$ cat src/rtl/stonyman_capture.sv
// Stonyman frame-capture sequencer: walks the sensor pointer/value registers in
// raster order, triggers one ADC conversion per pixel and pushes it into the FIFO.
module stonyman_capture #(
    parameter int unsigned ROWS          = 112,
    parameter int unsigned COLS          = 112,
    parameter int unsigned PULSE_CYCLES  = 2,
    parameter int unsigned SETTLE_CYCLES = 8
) (
    input  logic       PCLK,
    input  logic       PRESERN,
    input  logic       START_CAPTURE,
    output logic       BUSY,
    input  logic       FULL,
    output logic       WREN,
    output logic [7:0] PIXELOUT,
    output logic       RESP,
    output logic       INCP,
    output logic       RESV,
    output logic       INCV,
    output logic       ADC_START,
    input  logic       ADC_DONE,
    input  logic [7:0] ADC_DATA
);

    localparam int unsigned CNT_W = 16;
    localparam int unsigned IDX_W = 8;
    localparam logic [CNT_W-1:0] PULSE_FALL  = CNT_W'(PULSE_CYCLES - 1);
    localparam logic [CNT_W-1:0] PULSE_LAST  = CNT_W'(2 * PULSE_CYCLES - 1);
    localparam logic [CNT_W-1:0] SETTLE_LAST = CNT_W'(SETTLE_CYCLES - 1);
    localparam logic [IDX_W-1:0] LAST_ROW    = IDX_W'(ROWS - 1);
    localparam logic [IDX_W-1:0] LAST_COL    = IDX_W'(COLS - 1);

    // One-hot control line codes, bit order {RESP, INCP, RESV, INCV}
    localparam logic [3:0] C_RESP = 4'b1000;
    localparam logic [3:0] C_INCP = 4'b0100;
    localparam logic [3:0] C_RESV = 4'b0010;
    localparam logic [3:0] C_INCV = 4'b0001;

    typedef enum logic [3:0] {
        S_IDLE,
        S_ROW_RESP,
        S_ROW_INCP,
        S_ROW_RESV,
        S_ROW_INCV,
        S_COL_RESP,
        S_COL_RESV,
        S_COL_INCV,
        S_SETTLE,
        S_CONV,
        S_WAIT_ADC,
        S_PUSH,
        S_WRITE
    } state_t;

    state_t           state;
    logic [CNT_W-1:0] cnt;
    logic [IDX_W-1:0] row;
    logic [IDX_W-1:0] col;
    logic [IDX_W-1:0] incv_cnt;
    logic [3:0]       ctrl;

    assign RESP = ctrl[3];
    assign INCP = ctrl[2];
    assign RESV = ctrl[1];
    assign INCV = ctrl[0];

    always_ff @(posedge PCLK) begin
        if (!PRESERN) begin
            state     <= S_IDLE;
            cnt       <= '0;
            row       <= '0;
            col       <= '0;
            incv_cnt  <= '0;
            ctrl      <= '0;
            BUSY      <= 1'b0;
            WREN      <= 1'b1;
            PIXELOUT  <= '0;
            ADC_START <= 1'b0;
        end else begin
            case (state)
                S_IDLE: begin
                    if (!START_CAPTURE) begin
                        state <= S_ROW_RESP;
                        BUSY  <= 1'b1;
                        ctrl  <= C_RESP;
                        cnt   <= '0;
                        row   <= '0;
                        col   <= '0;
                    end
                end

                // Pulse states: line high for PULSE_CYCLES, then low for PULSE_CYCLES
                S_ROW_RESP, S_ROW_INCP, S_ROW_RESV, S_ROW_INCV,
                S_COL_RESP, S_COL_RESV, S_COL_INCV: begin
                    cnt <= cnt + CNT_W'(1);
                    if (cnt == PULSE_FALL) begin
                        ctrl <= '0;
                    end
                    if (cnt == PULSE_LAST) begin
                        cnt <= '0;
                        case (state)
                            S_ROW_RESP: begin
                                state <= S_ROW_INCP;
                                ctrl  <= C_INCP;
                            end
                            S_ROW_INCP: begin
                                state <= S_ROW_RESV;
                                ctrl  <= C_RESV;
                            end
                            S_ROW_RESV: begin
                                if (row == '0) begin
                                    state <= S_COL_RESP;
                                    ctrl  <= C_RESP;
                                end else begin
                                    state    <= S_ROW_INCV;
                                    ctrl     <= C_INCV;
                                    incv_cnt <= IDX_W'(1);
                                end
                            end
                            S_ROW_INCV: begin
                                if (incv_cnt == row) begin
                                    state <= S_COL_RESP;
                                    ctrl  <= C_RESP;
                                end else begin
                                    incv_cnt <= incv_cnt + IDX_W'(1);
                                    ctrl     <= C_INCV;
                                end
                            end
                            S_COL_RESP: begin
                                state <= S_COL_RESV;
                                ctrl  <= C_RESV;
                            end
                            S_COL_RESV: begin
                                state <= S_SETTLE;
                                col   <= '0;
                            end
                            S_COL_INCV: begin
                                state <= S_SETTLE;
                            end
                            default: begin
                                state <= S_IDLE;
                            end
                        endcase
                    end
                end

                S_SETTLE: begin
                    if (cnt == SETTLE_LAST) begin
                        cnt       <= '0;
                        state     <= S_CONV;
                        ADC_START <= 1'b1;
                    end else begin
                        cnt <= cnt + CNT_W'(1);
                    end
                end

                S_CONV: begin
                    ADC_START <= 1'b0;
                    state     <= S_WAIT_ADC;
                end

                S_WAIT_ADC: begin
                    if (ADC_DONE) begin
                        PIXELOUT <= ADC_DATA;
                        state    <= S_PUSH;
                    end
                end

                // Stall here with the pixel held until the FIFO has room
                S_PUSH: begin
                    if (!FULL) begin
                        WREN  <= 1'b0;
                        state <= S_WRITE;
                    end
                end

                S_WRITE: begin
                    WREN <= 1'b1;
                    cnt  <= '0;
                    if (col != LAST_COL) begin
                        col   <= col + IDX_W'(1);
                        ctrl  <= C_INCV;
                        state <= S_COL_INCV;
                    end else if (row != LAST_ROW) begin
                        row   <= row + IDX_W'(1);
                        ctrl  <= C_RESP;
                        state <= S_ROW_RESP;
                    end else begin
                        BUSY  <= 1'b0;
                        state <= S_IDLE;
                    end
                end

                default: begin
                    state <= S_IDLE;
                end
            endcase
        end
    end

endmodule

$ cat config.mk
export PLATFORM = asap7
export DESIGN_NAME = stonyman_capture
export DESIGN_NICKNAME = d
export VERILOG_FILES = /design/src/rtl/stonyman_capture.sv
export SDC_FILE = /design/constraint.sdc
export NUM_CORES = 1
export LEC_CHECK = 0
export ABC_AREA = 1
export ABC_CLOCK_PERIOD_IN_PS = 450
export BUFFER_PORTS_ARGS = -buffer_cell BUFx2_ASAP7_75t_R
export CAP_MARGIN = 10
export CORE_AREA = 1 1 13 13.2
export CORNER = BC
export DETAILED_ROUTE_END_ITERATION = 7
export DIE_AREA = 0 0 14 14.2
export GPL_ROUTABILITY_DRIVEN = 0
export SYNTH_ARGS = -nofsm -noshare
export SYNTH_HDL_FRONTEND = slang
export SYNTH_SLANG_ARGS = --single-unit
$ cat constraint.sdc
# times in ps, capacitances in fF
create_clock -name PCLK -period 450 [get_ports PCLK]
set_input_delay 45 -clock PCLK [delete_from_list [all_inputs] [get_ports PCLK]]
set_output_delay 45 -clock PCLK [all_outputs]
set_load 2 [all_outputs]
==> run_results.csv, run 1 <==
group,metric,value,unit
outcome,status,"completed",
floorplanning,core_area,142,um^2
grt,grt_max_degree,30,
grt,globalRoutem3Util,14.4,%
worst_setup_path,crit_end,"row[4]",
cts,cts_resized,0,
timing,fin_crit,256,ps
floorplanning,initial_core_util,44.3,%
synth,synth_xor_area_share,5.87,%
synth,yosysSeqAreaShare,27.4,%
grt,grt_util_m4,1.96,%
timing,setup_viol,0,
timing,finalMaxSlewViolations,0,
grt,grt_pass1_vias,3994,
worst_setup_path,crit_required,483,ps
drt,wl_per_cell,1.64,um
drt,num_vias,3985,
worst_setup_path,r2r_slack,194,ps
worst_setup_path,startpoint_type,"flip-flop",
floorplanning,dieArea,199,um^2
timing,layout_worst_path_cycle_share,56.9,%
worst_setup_path,path_delay_family,"simple AND/OR/NAND/NOR gates",
final_layout,final.fill_count,774,
worst_setup_path,crit_cells,7,
floorplanning,core.rowCount,44,
cts,holdBufCountCts,0,
cts,cts_num_sinks,59,
timing,tns,0,ps
synth,synth_compound_area_share,22.6,%
timing,worstMarginPinSlew,97.9,ps
synth,ys.flop_type,"DFFHQNx1",
final_layout,antenna_cells,0,
cts,cts_max_path_buffers,2,
worst_setup_path,rr_endpoint,"row[4]",
final_layout,area_growth,7.13,%
synth,yosys_warnings,1,
cts,post-cts-setup-buffers,0,
final_layout,drive_above_1_share,24.6,%
drt,avgViaCountPerCell,6.22,
synth,yosys.area_share.simple,35.4,%
timing,max_freq,3.91,GHz
worst_setup_path,end_kind,"flip-flop",
synth,yosysTopAreaCell,"DFFHQNx1",
worst_hold_path,hold_class,"in -> reg",
run,cap_viol_max_count,0,
drt,first_pass_iters,3,
worst_setup_path,reg2reg_depth,7,
grt,grt_pass1_wl,1770,um
timing,fin_skew,2.97,ps
timing,hold_viol,0,
synth,ys_async_sr_fraction,0,%
grt,overflow,0,
grt,use_m2,15.1,%
worst_setup_path,timing.rr.start,"state[1]",
timing,hold_slack,17.2,ps
placed_design,hpwlAfterDp,818,um
worst_setup_path,slowest_stage,"DFFHQNx1",
worst_setup_path,worst_ep_arrival_time,289,ps
pwr,ir_worst_vdd,0.00228,V
cts,cts_root_buffer,"BUFx4",
synth,synth_nets,539,
cts,cts_tree,"done",
timing,rsz0062_at_grt,"false",
synth,synth_top_area_share,27.4,%
synth,syn_avg_cell_area,0.119,um^2
cts,insertion_delay,47,ps
cts,cts_buffers,9,
synth,netlist_instances,526,
floorplanning,ios,28,
worst_setup_path,cp_cell_sequence,"AND2x2 > AND3x1 > OA21x2 > NAND3x2 > INVx4 > NAND2x1 > AOI21x1",
cts,ctsHtreeMaxLevel,3,
final_layout,nets,561,
worst_setup_path,critPathLaunch,"state[1]",
synth,synth.area.top_cells,"DFFHQNx1, NAND2x1, AOI21x1",
pwr,leakagePower,41.6,nW
synth,synth_comb_area_leader,"simple AND/OR/NAND/NOR gates",
worst_setup_path,critPathMaxStageDelay,60,ps
final_layout,final_common_cell,"NAND2x1",
floorplanning,die_y,14.2,um
synth,syn_area,62.8,um^2
pwr,pwr_density_cell,9660,nW/um^2
worst_setup_path,worst-path-max-fanout,14,
timing,slew_headroom,69.4,%
worst_setup_path,critical_path_class,"reg -> reg",
grt,grt.total_usage,7.01,%
floorplanning,die_w,14,um
synth,synthAdderAreaFrac,0,%
drt,drtIter0Drc,75,
final_layout,mostFrequentLayoutCells,"NAND2x1, INVx1, DFFHQNx1, NOR2x1, AOI21x1",
placed_design,portBuffers,27,
synth,synthDistinctLibCells,34,
drt,postRouteAntennaNets,0,
grt,busiest_layer,"M2",
synth,ys_seq_elements,59,
final_layout,fin_cells,641,
drt,wl,1050,um
worst_setup_path,path_buf_inv,1,
placed_design,placedCellCount,625,
drt,drc_errors,0,
cts,clk_pin_slew_worst_paths,16,ps
logic make-up after synthesis:
group / after synthesis
buf+inv: 98
compound gates: 125
xor+xnor: 23
flops: 59
simple gates: 221
worst min-delay path by stage:
| stage | cells after the start | to | slack, ps | start |
|---|---|---|---|---|
| 2_1_floorplan | 1 | row[1] | 42 | row[1] |
| 3_3_place_gp | 1 | row[1] | 44 | row[1] |
| 3_5_place_dp | 1 | row[1] | 45 | row[1] |
| 4_1_cts | 2 | PIXELOUT[0] | 15 | ADC_DATA[0] |
| 5_1_grt | 2 | PIXELOUT[6] | 14 | ADC_DATA[6] |
| 6_report | 2 | PIXELOUT[0] | 17 | ADC_DATA[0] |
power by group:
part	internal (mW)	leakage (nW)	switching [mW]
sequential	0.217	9.67	0.0141
combinational	0.0767	30.8	0.193
clock	0.0725	1.20	0.0771
total	0.366	41.6	0.284
registers in the layout, summed over array words and instances (netlist names):
name,count
PIXELOUT,8
ADC_START,1
BUSY,1
state,4
col,8
incv_cnt,8
row,8
ctrl,4
WREN,1
cnt,16
layout make-up:
type	count	area [um^2]	share of cell area (%)
clock buffers	12	1.30	1.93
clock inverters	4	0.292	0.433
inverters	81	3.76	5.59
multi-input cells	369	40.1	59.6
flip-flops and latches	59	17.2	25.6
well taps	88	2.57	3.81
repair buffers	28	2.06	3.05
through the flow:
stage	cell area, um^2	setup WS, ps	utilization [%]	total power, mW
floorplan	62.8	232	-	0.500
global placement	65.7	200	46.3	0.508
CTS	67.3	194	47.5	0.654
detailed placement	65.7	197	46.3	0.509
finish	67.3	194	47.5	0.650
global route	67.3	184	47.5	0.673
worst reg2reg max path, stage delays in order, from the launching register on:
cell and delay [ps]:
DFFHQNx1 60, AND2x2 32, AND3x1 56, OA21x2 36, NAND3x2 21, INVx4 20
NAND2x1 10, AOI21x1 9
Yosys cell counts (7+ instances only):
master and instances:
NAND2x1 86, INVx1 74, DFFHQNx1 59, NOR2x1 49, AOI21x1 47, OAI21x1 44, AND3x1 20, AND2x2 19
XOR2x2 14, NOR2x2 12, AO21x1 11, NAND3x1 11, OA211x2 10, OA21x2 9, XNOR2x2 9, BUFx2 7
layer usage:
| metal | up-vias | wire, um |
|---|---|---|
| M1 | 1712 | - |
| M2 | 2141 | 440 |
| M3 | 105 | 524 |
| M4 | 27 | 57 |
| M5 | 0 | 28 |
| M6 | 0 | 0 |
| M7 | - | 0 |
Power figures use the tool's default switching activity.
==> run 2: changes to the inputs <==
==> config.mk (replaced) <==
export PLATFORM = asap7
export DESIGN_NAME = stonyman_capture
export DESIGN_NICKNAME = d
export VERILOG_FILES = /design/src/rtl/stonyman_capture.sv
export SDC_FILE = /design/constraint.sdc
export NUM_CORES = 1
export LEC_CHECK = 0
export ABC_AREA = 0
export ABC_CLOCK_PERIOD_IN_PS = 220
export BUFFER_PORTS_ARGS = -buffer_cell BUFx2_ASAP7_75t_R
export CAP_MARGIN = 10
export CORE_AREA = 1 1 11.5 11.7
export CORNER = BC
export DETAILED_ROUTE_END_ITERATION = 7
export DIE_AREA = 0 0 12.5 12.7
export GPL_ROUTABILITY_DRIVEN = 0
export PLACE_DENSITY = 0.66
export SYNTH_ARGS = -nofsm -noshare
export SYNTH_HDL_FRONTEND = slang
export SYNTH_SLANG_ARGS = --single-unit
==> constraint.sdc (replaced) <==
# times in ps, capacitances in fF
create_clock -name PCLK -period 220 [get_ports PCLK]
set_input_delay 22 -clock PCLK [delete_from_list [all_inputs] [get_ports PCLK]]
set_output_delay 22 -clock PCLK [all_outputs]
set_load 2 [all_outputs]
==> run 2 against run 1 <==
The flow now finishes with violations (negative setup slack). Clock power grew 100%. Register-to-register slack lost 190 ps. Global-route usage grew 0.54 points. Sequential share of layout area grew 2.9 points. First-iteration DRC count shrank 16%. Flip-flop and latch count is the same. Largest power group unchanged. Total power grew 120%. Critical endpoint is now row[6].
==> run_results.csv, run 2 <==
group,metric,value,unit
outcome,status,"finished with violations",
outcome,failed_checks,"negative setup slack",
grt,grt_pass1_vias,3599,
final_layout,top_register,"cnt",
grt,grt_max_degree,29,
final_layout,nets,494,
final_layout,drive_above_1_share,49.4,%
cts,clk_pin_slew_worst_paths,25,ps
drt,num_vias,3764,
synth,yosysSeqAreaShare,35.4,%
worst_setup_path,timing.rr.start,"col[2]",
timing,tns,-0.376,ps
synth,synth_nets,392,
synth,ys_seq_elements,59,
worst_setup_path,crit_required,258,ps
timing,rsz0062_at_grt,"true",
synth,synth.area.top_cells,"DFFHQNx1, OA211x2, AND2x2",
worst_setup_path,startpoint_type,"flip-flop",
final_layout,multi_input_area,28.7,um^2
synth,syn_area,48.6,um^2
timing,setup_viol,1,
final_layout,fin_cells,564,
cts,insertion_delay,46,ps
timing,finalMaxSlewViolations,0,
timing,hold_viol,0,
worst_setup_path,r2r_slack,-0.4,ps
pwr,leakagePower,45.2,nW
final_layout,utilization,55.5,%
worst_setup_path,critical_path_class,"reg -> reg",
synth,yosys_warnings,1,
drt,wl_per_cell,1.67,um
synth,synth_top_area_share,35.4,%
timing,hold_slack,5.99,ps
drt,drc_errors,0,
cts,cts_buffers,9,
final_layout,antenna_cells,0,
cts,cts_root_buffer,"BUFx2",
pwr,ir_worst_vdd,0.00897,V
worst_setup_path,worst-path-max-fanout,4,
timing,slew_headroom,75.2,%
worst_hold_path,min-delay-start,"ADC_DATA[7]",
synth,ys_async_sr_fraction,0,%
placed_design,hpwlAfterDp,718,um
synth,yosysMostFrequentCell,"DFFHQNx1",
worst_setup_path,critPathLaunch,"col[2]",
drt,avgViaCountPerCell,6.67,
synth,netlist_instances,379,
floorplanning,die_w,12.5,um
drt,postRouteAntennaNets,0,
cts,ctsHtreeMaxLevel,3,
synth,synthDistinctLibCells,39,
floorplanning,core_area,110,um^2
final_layout,register_area,17.3,um^2
cts,cts_max_path_buffers,2,
worst_hold_path,hold_class,"in -> reg",
pwr,finalPower,1.40,mW
worst_setup_path,end_kind,"flip-flop",
placed_design,placedCellCount,536,
cts,cts_num_sinks,59,
worst_setup_path,worst_ep_arrival_time,259,ps
final_layout,mostFrequentLayoutCells,"BUFx3, DFFHQNx1, BUFx2, INVx1",
synth,ys.flop_type,"DFFHQNx1",
final_layout,final.fill_count,560,
pwr,pwr_density_cell,23000,nW/um^2
grt,grt.total_usage,7.55,%
run,cap_viol_max_count,0,
floorplanning,core.rowCount,39,
placed_design,portBuffers,27,
timing,fin_crit,220,ps
grt,grt_pass1_wl,1570,um
final_layout,final_common_cell,"BUFx3",
timing,layout_setup_ws,-0.376,ps
timing,worstMarginPinSlew,79.5,ps
timing,layout_worst_path_cycle_share,100,%
timing,max_freq,4.54,GHz
drt,drtIter0Drc,63,
floorplanning,initial_core_util,44.2,%
drt,wl,943,um
final_layout,largest_reg_flops,16,
final_layout,area_growth,25.3,%
floorplanning,dieArea,159,um^2
synth,yosysTopAreaCell,"DFFHQNx1",
timing,fin_skew,4.00,ps
cts,cts_tree,"done",
floorplanning,ios,28,
grt,overflow,0,
floorplanning,die_y,12.7,um
drt,first_pass_iters,3,
synth,synthTopCellsByCount,"DFFHQNx1, INVx1, AND2x2, AND3x1, NAND2x1",
synth,syn_avg_cell_area,0.128,um^2
==> run 2: path summary, 6_finish.rpt <==
| path | to | cells after the start |
|---|---|---|
| max | row[6] | 6 |
| min | PIXELOUT[7] | 3 |
| max reg2reg | row[6] | 6 |
| min reg2reg | ctrl[1] | 1 |
==> run 2: per-stage QoR <==
| stage | cell area, um^2 | setup slack [ps] |
|---|---|---|
| global route | 60.9 | -4.77 |
| global placement | 58.3 | -1.06 |
| floorplan | 49.0 | -20.6 |
| CTS | 60.6 | 0.202 |
| finish | 60.9 | -0.376 |
| detailed placement | 58.3 | -3.81 |
==> run 2: cell type report <==
type	count	share of cell area, %
clock buffers	13	2.23
multi-input cells	264	47.2
well taps	78	3.74
clock inverters	3	0.359
inverters	39	2.80
flip-flops and latches	59	28.4
repair buffers	108	15.2
==> run 2: routing by layer <==
metal	share of wire [%]	routed length [um]	vias to the layer above	track usage [%]
M1	-	-	1543	-
M2	41	382	2021	16.8
M3	50	473	165	15.5
M4	5.7	54	35	1.62
M5	3.3	31	0	2.86
M6	0	0	0	0
M7	0	0	-	0
==> run 2: power breakdown <==
part           switching, mW  internal (mW)  leakage, nW
registers             0.0348          0.445         9.93
logic                  0.306          0.308         34.1
clock network          0.161          0.144         1.17
total                  0.501          0.896         45.2
==> run 2: worst max-delay path, stage by stage, from the launching register on <==
cell	delay [ps]
DFFHQNx1	41
OR4x2	34
OR5x2	36
AO211x2	22
OR5x1	37
XOR2x2	29
AND2x4	13
==> run 2: cells by family (layout without fill, tap and decap cells) <==
family	count (synthesis)	in the layout	share of synthesized area (%)
and+or+nand+nor	165	165	32.9
AOI/OAI and AO/OA	79	79	18.9
DFF	59	59	35.4
buffers and inverters	56	163	6.19
xor gates and xnor gates	20	20	6.61
==> run 2: timing repair <==
item,in CTS,in global routing
gates resized for setup,2,3
hold buffers,9,0
endpoints found under the setup margin,2,8
hold endpoints to repair,9,0
pin swaps,0,6
cloned,0,0
setup buffers,0,3
